**src/rtl/chipbus_slot_arbiter.sv**
```systemverilog
// chipbus_slot_arbiter
// Splits the master clock into bus slots of SLOT_CLKS cycles and hands each
// slot to Agnus DMA, the 68000, or nobody. DMA has priority. CPU cycles end
// with _DTACK; an XRDY-low sample stretches the CPU cycle by a whole slot.
// Optional feature: define CHIPBUS_ARB_FAIRNESS_EN to build the deny counter
// that lets a starved CPU win one slot over a non-urgent DMA request.
module chipbus_slot_arbiter #(
  parameter int SLOT_CLKS = 8,
  parameter int MAX_WAIT  = 3
) (
  input  logic                         CLK,
  input  logic                         RST,
  input  logic                         DMA_REQ,
  input  logic                         DMA_URGENT,
  input  logic                         CPU_SEL,
  input  logic                         XRDY,
  output logic [$clog2(SLOT_CLKS)-1:0] SLOT_PH,
  output logic                         SLOT_START,
  output logic                         DMA_GNT,
  output logic                         CPU_GNT,
  output logic                         DMA_MISS,
  output logic                         _DBR,
  output logic                         _DTACK
);

  localparam int PH_W = $clog2(SLOT_CLKS);
  localparam logic [PH_W-1:0] PH_LAST = PH_W'(SLOT_CLKS - 1);
  localparam logic [PH_W-1:0] PH_XRDY = PH_W'(SLOT_CLKS - 2);

  typedef enum logic [1:0] {IDLE, DMA_ACC, CPU_ACC, ACKED} state_t;

  state_t state;
  logic   run;        // low until the first slot after reset has begun
  logic   ext;        // XRDY was low: the CPU keeps the next slot
  logic   armed;      // CPU_SEL seen low since the last acknowledge/reset
  logic   slot_edge;  // this edge enters phase 0
  logic   ext_live;
  logic   cpu_pend;
  logic   fair_win;
  logic   cpu_win;
  logic   dma_win;
  logic   acked_nxt;
  logic   dma_nxt;

  // The first edge after reset starts slot 0; afterwards every wrap does.
  assign slot_edge = !run || (SLOT_PH == PH_LAST);

`ifdef CHIPBUS_ARB_FAIRNESS_EN
  localparam int DENY_W = $clog2(MAX_WAIT) + 1;
  logic [DENY_W-1:0] deny;

  // Count slots the pending CPU lost to DMA; any CPU grant or a released
  // CPU_SEL starts the count over.
  always_ff @(posedge CLK) begin
    if (RST || !CPU_SEL)
      deny <= '0;
    else if (slot_edge) begin
      if (cpu_win)
        deny <= '0;
      else if (cpu_pend && dma_win && deny != '1)
        deny <= deny + DENY_W'(1);
    end
  end
`else
  localparam int unused_max_wait = MAX_WAIT;
  logic unused_urgent;
  assign unused_urgent = DMA_URGENT;
`endif

  // Slot owner decision and the look-ahead terms that feed _DBR.
  always_comb begin
    // An abort (CPU_SEL low) also kills a pending extension.
    ext_live = ext && CPU_SEL;
    cpu_pend = CPU_SEL && armed;
    fair_win = 1'b0;
`ifdef CHIPBUS_ARB_FAIRNESS_EN
    fair_win = cpu_pend && !DMA_URGENT && (deny >= DENY_W'(MAX_WAIT));
`endif
    cpu_win   = ext_live || fair_win || (!DMA_REQ && cpu_pend);
    dma_win   = DMA_REQ && !cpu_win;
    acked_nxt = (state == ACKED && CPU_SEL) ||
                (state == CPU_ACC && CPU_SEL && SLOT_PH == PH_XRDY && XRDY);
    dma_nxt   = slot_edge ? dma_win : DMA_GNT;
  end

  // Phase counter, grants and the CPU cycle FSM; all outputs registered.
  always_ff @(posedge CLK) begin
    if (RST) begin
      run        <= 1'b0;
      SLOT_PH    <= '0;
      SLOT_START <= 1'b0;
      DMA_GNT    <= 1'b0;
      CPU_GNT    <= 1'b0;
      DMA_MISS   <= 1'b0;
      _DBR       <= 1'b1;
      _DTACK     <= 1'b1;
      state      <= IDLE;
      ext        <= 1'b0;
      armed      <= 1'b0;
    end else begin
      run        <= 1'b1;
      SLOT_PH    <= run ? SLOT_PH + PH_W'(1) : '0;
      SLOT_START <= slot_edge;
      DMA_MISS   <= slot_edge && DMA_REQ && !dma_win;
      _DBR       <= !(dma_nxt && CPU_SEL && !acked_nxt);
      if (!CPU_SEL)
        armed <= 1'b1;

      case (state)
        ACKED: begin
          if (!CPU_SEL) begin
            _DTACK <= 1'b1;
            state  <= IDLE;
          end
        end
        CPU_ACC: begin
          if (!CPU_SEL) begin
            // Aborted cycle: slot stays owned, no acknowledge.
            state <= IDLE;
            ext   <= 1'b0;
          end else if (SLOT_PH == PH_XRDY) begin
            if (XRDY) begin
              state  <= ACKED;
              _DTACK <= 1'b0;
              ext    <= 1'b0;
              armed  <= 1'b0;
            end else begin
              ext <= 1'b1;
            end
          end
        end
        default: ;
      endcase

      if (slot_edge) begin
        DMA_GNT <= dma_win;
        CPU_GNT <= cpu_win;
        if (cpu_win)
          state <= CPU_ACC;
        else if (state != ACKED)
          state <= dma_win ? DMA_ACC : IDLE;
      end
    end
  end

endmodule

```
**config.mk**
```make
export PLATFORM = ihp-sg13g2
export DESIGN_NAME = chipbus_slot_arbiter
export DESIGN_NICKNAME = d
export VERILOG_FILES = /design/src/rtl/chipbus_slot_arbiter.sv
export SDC_FILE = /design/constraint.sdc
export NUM_CORES = 1
export LEC_CHECK = 0
export BUFFER_PORTS_ARGS = -buffer_cell sg13g2_buf_2
export CAP_MARGIN = 40
export CORE_AREA = 20 20 83 86
export DETAILED_ROUTE_END_ITERATION = 6
export DIE_AREA = 0 0 103 106
export SKIP_LAST_GASP = 1
export SYNTH_ARGS = -nofsm -noshare
export SYNTH_HDL_FRONTEND = slang
export SYNTH_SLANG_ARGS = --single-unit
```
**constraint.sdc**
```tcl
create_clock -name CLK -period 0.9 [get_ports CLK]
set_input_delay 0.135 -clock CLK [delete_from_list [all_inputs] [get_ports CLK]]
set_output_delay 0.135 -clock CLK [all_outputs]
set_load 0.01 [all_outputs]
```
; ---- Word level (Yosys, flattened, before mapping)
; Cells that the tools add are included.
[word_totals]
inputBits = 6
word_cells = 72
regBits = 14
[op_classes]
reduce_logical = 25
n_mux = 24
n_bitwise = 1
n_addsub = 1
n_eq_ne = 10
[ops]
columns = op, count
row1 = 1-bit two-way mux, 15
row2 = 2-bit two-way mux, 7
row3 = 1-bit logical AND, 12
row4 = 2-bit inequality test (second input constant), 4
row5 = 3-bit equality test (second input constant), 2
row6 = 1-bit zero test, 6
row7 = 5-bit AND reduction, 1
row8 = 2-bit equality test (second input constant), 2
row9 = 2-bit by 1-bit inequality test with 1-bit output (second input constant), 2
row10 = 2-bit one-hot mux with 2 select lines, 1
row11 = 3-bit by 1-bit adder with 3-bit output (second input constant), 1
row12 = 1-bit logical OR, 3
row13 = 1-bit one-hot mux with 2 select lines, 1
row14 = 2-bit AND reduction, 1
row15 = 2-bit nonzero test, 1
row16 = 2-bit OR reduction, 1
row17 = 1-bit inverter, 1

; ---- Longest topological paths before layout
; Gate-level depths: netlist (run 1).
[logic_depth]
depth_word = 9
ltp_mapped = 4
ltp_nobuf = 4

; ---- Least setup slack after synthesis (run 1)
; Ideal clock, no wire load.
[synth_path]
path_type = reg2reg
startpoint = register SLOT_PH[0]
endpoint = register DMA_GNT
path_stages_with_launch = 5
n_path_buf = 0
setup_time_ns = 0.117
path_slack_ns = 0.100
t_required_ns = 0.783
arrival_ns = 0.683
path_cell_list = dfrbpq_1 -> nand3_1 -> nand2_1 -> mux2_1 -> and2_1
[synth_between]
elab_chain_len = 3
[synth_rtl]
columns = item, line
row1 = start: declaration, 17  ; output logic [$clog2(SLOT_CLKS)-1:0] SLOT_PH,
row2 = start signal: assignment, 102  ; SLOT_PH <= run ? SLOT_PH + PH_W'(1) : '0;
row3 = 3-bit equality test, 46  ; assign slot_edge = !run || (SLOT_PH == PH_LAST);
row4 = 1-bit logical OR, 46
row5 = 1-bit two-way mux, --
row6 = end signal: assignment, 136  ; DMA_GNT <= dma_win;
row7 = end: declaration, 19  ; output logic DMA_GNT,
; No other way between the ends.
; A chain may end at the register's enable or synchronous reset.

; ---- Final worst setup path (run 1)
[layout_path]
startpoint = register SLOT_PH[2]
endpoint = register ext
[layout_between]
elab_chain_len = 3
[layout_rtl]
columns = item, line
row1 = 3-bit equality test, 121  ; end else if (SLOT_PH == PH_XRDY) begin
row2 = 2-bit by 1-bit inequality test with 1-bit output (no line), --
row3 = 2-bit AND reduction (no line), --
row4 = end signal: assignment, 120  ; ext <= 1'b0;
row5 = end signal: assignment, 125  ; ext <= 1'b0;
row6 = end signal: assignment, 128  ; ext <= 1'b1;
row7 = end: declaration, 34  ; logic ext;
; No other way between the ends.

==> run_results.csv, run 1 <==
group,metric,value,unit
status,status,"finished clean",
route,via_per_inst,5.18,
clock_tree,cts_sinks,14,
worst_hold_path,min_from,"RST",
grt,first_global_vias,609,
power_and_ir_drop,power.density,750,nW/µm²
route,ant_nets,0,
floorplan,core_area,3770,µm²
sta,rsz0062_at_grt,"yes",
sta,tightest_slew,0.143,ns
final_layout,drive_above_1_share,19.2,%
critical_path,crit_arrival,0.87,ns
critical_path,r2r_slack,0.08,ns
clock_tree,htreeDepth,1,
grt,antenna_found_initial,0,
clock_tree,cts_root_buf,"buf_2",
power_and_ir_drop,vdd_drop_max,3020,µV
final_layout,num_antenna_cells,0,
sta,report.final.slew_viol_count,0,
critical_path,crit_fanout,5,
critical_path,reg2reg_depth,5,
route,wl_per_cell,19.8,µm
floorplan,die_x,103,µm
placed_design,place_ws,0.0822,ns
logic_synthesis,yosys_warnings,1,
critical_path,slowest_stage,"dfrbpq_2",
critical_path,path_cells,"nand3b_1 -> buf_2 -> nor4_1 -> a21oi_1 -> nor2_1",
placed_design,dp_hpwl,1690,µm
floorplan,io_pins,15,
worst_hold_path,worst_hold_path_type,"input pin to flop",
clock_tree,clk_latency,0.18,ns
logic_synthesis,syn_inst,71,
route,via_count,539,
sta,worst_hold_slack,0.114,ns
clock_tree,ctsLongestPathBuffers,2,
flow_run,maxCapViolations,0,
logic_synthesis,netlist_area,1200,µm²
floorplan,die_y,106,µm
worst_hold_path,worstHoldEndpoint,"CPU_GNT",
sta,slew_headroom,94.3,%
sta,fin_crit_sh,90.8,%
critical_path,crit_family,"simple AND/OR/NAND/NOR gates",
placed_design,numPlacedInstances,101,
route,routed_wl,2060,µm
sta,final.setup.tns,0,ns
floorplan,start_util,31.9,%
final_layout,design_area,1480,µm²
critical_path,max_stage_delay,0.22,ns
final_layout,synthToLayoutAreaGrowth,22.7,%
placed_design,portBuffers,13,
clock_tree,clk_pin_slew,0.07,ns
final_layout,finalNonFillerCells,104,
floorplan,rows,16,
logic_synthesis,ys_seq_area_share,56.9,%
final_layout,utilization,39.2,%
sta,max_freq,1220,MHz
floorplan,die_area,10900,µm²
grt,grt_max_degree,9,
critical_path,endpoint_kind,"flop",
grt,grt_overflow,0,
critical_path,start_kind,"flop",
logic_synthesis,ys_ff_latch,14,
final_layout,nNetsFinal,112,
logic_synthesis,synth_cell_type_count,21,
power_and_ir_drop,leakage,146,nW
critical_path,path_class,"flop to flop",
sta,fin_crit,0.817,ns
route,drt_iter0_drc,47,
sta,drv_fanout,0,
clock_tree,cts_tree,"done",
grt,grt_pass1_wl,3540,µm
worst_hold_path,hold_path_depth,2,
power_and_ir_drop,power.total,1.11,mW
sta,finalSetupViolCount,0,
sta,finalHoldViolations,0,
route,dr.pass1.iters,4,
floorplan,nWellTaps,0,
logic_synthesis,syn_avg_cell_area,17.0,µm²
grt,gr-usage-all-layers,3.03,%
critical_path,r2r_end,"ext",
placed_design,postPlaceCellArea,1450,µm²
critical_path,reg2reg_from,"SLOT_PH[2]",
critical_path,critical_path_required,0.96,ns
sta,setup_slack,0.0827,ns
critical_path,worstPathBufferInverterCount,1,
sta,fin_worst_skew,0.00393,ns
placed_design,gp_congestion,0.499,
route,drc,0,
clock_tree,numCtsBuffers,3,
-- metal layers --
metal	vias to the layer above	wire, µm	track usage, %
Metal5	-	0	0
Metal2	227	1060	7.03
Metal1	306	-	-
Metal3	6	989	5.33
Metal4	0	6	0
-- cell usage in the layout (no fill, tap or decap), types with 2 or more instances in the layout --
cell type   n
nand3b_1    2
nor3_1      3
dfrbpq_1   13
a21o_1      2
buf_1       4
nand3_1     4
nand2b_1    4
inv_1       4
and2_1      2
o21ai_1     5
nand2_1     6
nor2_1      8
buf_2      17
a21oi_1     7
tiehi      14
-- where the power goes --
group	switching (mW)	total (mW)	internal, mW
logic	0.0412	0.0701	0.0289
registers	0.0100	0.853	0.843
clock network	0.120	0.187	0.0672
-- flip-flops by register name, indices dropped and copies added (netlist names) --
| signal | flops |
|---|---|
| run | 1 |
| ext | 1 |
| SLOT_START | 1 |
| armed | 1 |
| DMA_GNT | 1 |
| DMA_MISS | 1 |
| state | 2 |
| _DTACK | 1 |
| CPU_GNT | 1 |
| SLOT_PH | 3 |
| _DBR | 1 |
-- cells in the mapped netlist --
| cell type | instances | share of area, % |
|---|---|---|
| o21ai_1 | 5 | 3.8 |
| nor2_1 | 8 | 4.8 |
| and4_1 | 1 | 1.2 |
| xor2_1 | 1 | 1.2 |
| xnor2_1 | 1 | 1.2 |
| inv_1 | 4 | 1.8 |
| nand2_1 | 6 | 3.6 |
| nand2b_1 | 4 | 3.0 |
| tiehi | 1 | 0.60 |
| a22oi_1 | 1 | 0.90 |
| a21o_1 | 2 | 2.1 |
| and2_1 | 3 | 2.3 |
| a21oi_1 | 7 | 5.3 |
| mux2_1 | 1 | 1.5 |
| nand3b_1 | 2 | 2.1 |
| buf_1 | 1 | 0.60 |
| dfrbpq_1 | 14 | 57 |
| nand3_1 | 4 | 3.0 |
| nor2_2 | 1 | 0.90 |
| nor4_1 | 1 | 0.90 |
| nor3_1 | 3 | 2.3 |
-- cell type report --
class	instances	area, µm²
Multi-Input combinational cell	51	484
Tie cell	14	102
Timing Repair Buffer	18	156
Clock buffer	3	27.2
Inverter	4	21.8
Fill cell	253	2300
Sequential cell	14	688
-- worst max path at each step --
stage	from	end	slack [ns]	cells past startpoint
2_1_floorplan	SLOT_PH[0]	DMA_GNT	0.10	4
3_3_place_gp	SLOT_PH[2]	_DTACK	0.1	5
3_5_place_dp	SLOT_PH[2]	ext	0.08	5
4_1_cts	SLOT_PH[2]	ext	0.06	5
5_1_grt	SLOT_PH[2]	ext	-0.0004	5
6_report	SLOT_PH[2]	ext	0.08	5
-- cell families after synthesis --
logic type,share of synthesized area [%]
multiplexers,1.51
buffers and inverters,2.41
XOR/XNOR,2.41
flip-flops,56.9
AO/OA/AOI/OAI,12.0
AND/OR/NAND/NOR,24.1
other,0.602
-- what timing repair did --
action | in CTS | in global routing
setup buffers | 0 | 0
endpoints found under the setup margin | 0 | 6
gates resized for setup | 0 | 3
hold buffers | 0 | 0
No activity file was read; power rests on OpenSTA's default activity.
==> run 2, diff against run 1 <==
--- a/config.mk
+++ b/config.mk
@@ -10,6 +10,7 @@
 export CORE_AREA = 20 20 83 86
 export DETAILED_ROUTE_END_ITERATION = 6
 export DIE_AREA = 0 0 103 106
+export PLACE_DENSITY = 0.59
 export SKIP_LAST_GASP = 1
 export SYNTH_ARGS = -nofsm -noshare
 export SYNTH_HDL_FRONTEND = slang
==> run_results.csv, run 2 (synthesis gave the netlist of run 1 again) <==
group,metric,value,unit
clock_tree,clk_pin_slew,0.07,ns
sta,drv_fanout,0,
critical_path,crit_path_start,"SLOT_PH[1]",
worst_hold_path,worst_hold_path_type,"input pin to flop",
floorplan,nWellTaps,0,
critical_path,reg2reg_from,"SLOT_PH[1]",
critical_path,path_class,"flop to flop",
route,drt_iter0_drc,19,
final_layout,synthToLayoutAreaGrowth,23.8,%
route,wl_per_cell,18.8,µm
clock_tree,numCtsBuffers,3,
critical_path,r2r_slack,0.09,ns
clock_tree,cts_sinks,14,
critical_path,crit_family,"simple AND/OR/NAND/NOR gates",
sta,slew_headroom,95.0,%
sta,tightest_slew,0.126,ns
sta,max_freq,1230,MHz
clock_tree,ctsLongestPathBuffers,2,
grt,antenna_found_initial,0,
placed_design,dp_hpwl,1590,µm
route,ant_nets,0,
final_layout,largest_register,"SLOT_PH",
sta,fin_crit_sh,90.1,%
floorplan,die_area,10900,µm²
critical_path,crit_arrival,0.88,ns
critical_path,critical_path_required,0.97,ns
floorplan,io_pins,15,
power_and_ir_drop,leakage,144,nW
critical_path,max_stage_delay,0.22,ns
grt,grt_pass1_wl,3250,µm
final_layout,design_area,1490,µm²
status,status,"finished clean",
floorplan,start_util,31.9,%
final_layout,fill_cells,252,
critical_path,path_cells,"nand3_1 -> nand2_1 -> mux2_1 -> and2_1",
critical_path,start_kind,"flop",
clock_tree,htreeDepth,1,
route,routed_wl,1990,µm
grt,grt_overflow,0,
critical_path,crit_fanout,3,
floorplan,rows,16,
grt,first_global_vias,561,
critical_path,worstPathBufferInverterCount,0,
clock_tree,cts_tree,"done",
final_layout,nNetsFinal,114,
power_and_ir_drop,vdd_drop_max,2710,µV
route,dr.pass1.iters,4,
flow_run,maxCapViolations,0,
sta,fin_crit,0.811,ns
sta,finalSetupViolCount,0,
placed_design,postPlaceCellArea,1450,µm²
grt,gr-usage-all-layers,2.76,%
clock_tree,clk_latency,0.17,ns
floorplan,die_x,103,µm
final_layout,final_cell_mix,"buf_2 (17), tiehi (14), dfrbpq_1 (13)",
route,via_count,565,
grt,grt_max_degree,9,
sta,rsz0062_at_grt,"yes",
final_layout,drive_above_1_share,17.9,%
floorplan,die_y,106,µm
final_layout,multi_input_area,483,µm²
floorplan,core_area,3770,µm²
final_layout,top_regs,"SLOT_PH x3, state x2",
final_layout,largest_reg_flops,3,
sta,report.final.slew_viol_count,0,
power_and_ir_drop,power.total,1.10,mW
final_layout,regArea,688,µm²
sta,fin_worst_skew,0.00284,ns
placed_design,portBuffers,13,
route,drc,0,
power_and_ir_drop,power.density,740,nW/µm²
final_layout,num_antenna_cells,0,
critical_path,slowest_stage,"dfrbpq_1",
critical_path,endpoint_kind,"flop",
placed_design,gp_congestion,0.463,
worst_hold_path,min_from,"DMA_REQ",
clock_tree,hold_buffers,0,
route,via_per_inst,5.33,
sta,finalHoldViolations,0,
clock_tree,cts_root_buf,"buf_2",
final_layout,final_common_cell,"buf_2",
run 2: cell count changes in the layout (fill, tap and decap cells not counted):
cell	change
and2_1	+1
and2_2	-1
buf_1	+2
run 2: through the flow:
stage	TNS (ns)	setup slack (ns)	cells	hold WS, ns	util [%]
2_1_floorplan	0	0.100	84	0.210	-
3_3_place_gp	0	0.103	101	0.297	38.4
3_5_place_dp	0	0.0792	101	0.308	38.4
4_1_cts	0	0.0618	104	0.110	39.1
5_1_grt	-0.0239	-0.0131	106	0.104	39.5
6_report	0	0.0895	106	0.123	39.5
run 2: worst paths after layout:
check             end  cells after the start
max           DMA_GNT                      4
min          DMA_MISS                      2
max reg2reg   DMA_GNT                      4
min reg2reg   CPU_GNT                      2
run 2: layout make-up:
type / instances / area share, %
Sequential cell: 14 / 46.1
Multi-Input combinational cell: 51 / 32.4
Timing Repair Buffer: 20 / 11.4
Tie cell: 14 / 6.81
Clock buffer: 3 / 1.82
Inverter: 4 / 1.46
run 2: repair_timing:
| action | 4_1_cts | 5_1_grt |
|---|---|---|
| resized for setup | 0 | 1 |
| setup buffers | 0 | 2 |
| setup endpoints to repair | 0 | 5 |
run 2: power by group:
group | total [mW] | internal [mW] | switching, mW
Clock | 0.183 | 0.0671 | 0.115
Combinational | 0.0686 | 0.0285 | 0.0400
Sequential | 0.852 | 0.843 | 0.00950
Total | 1.10 | 0.939 | 0.165
run 2: worst reg2reg max path, stage delays in order (launching register included):
cell and delay [ns]:
dfrbpq_1 0.22, nand3_1 0.12, nand2_1 0.11, mux2_1 0.19, and2_1 0.08
run 2: metal layers:
layer	up-vias	wire length, µm	track usage [%]
Metal5	-	4	0
Metal4	2	36	0
Metal3	12	845	4.25
Metal2	243	1100	7.26
Metal1	308	-	-
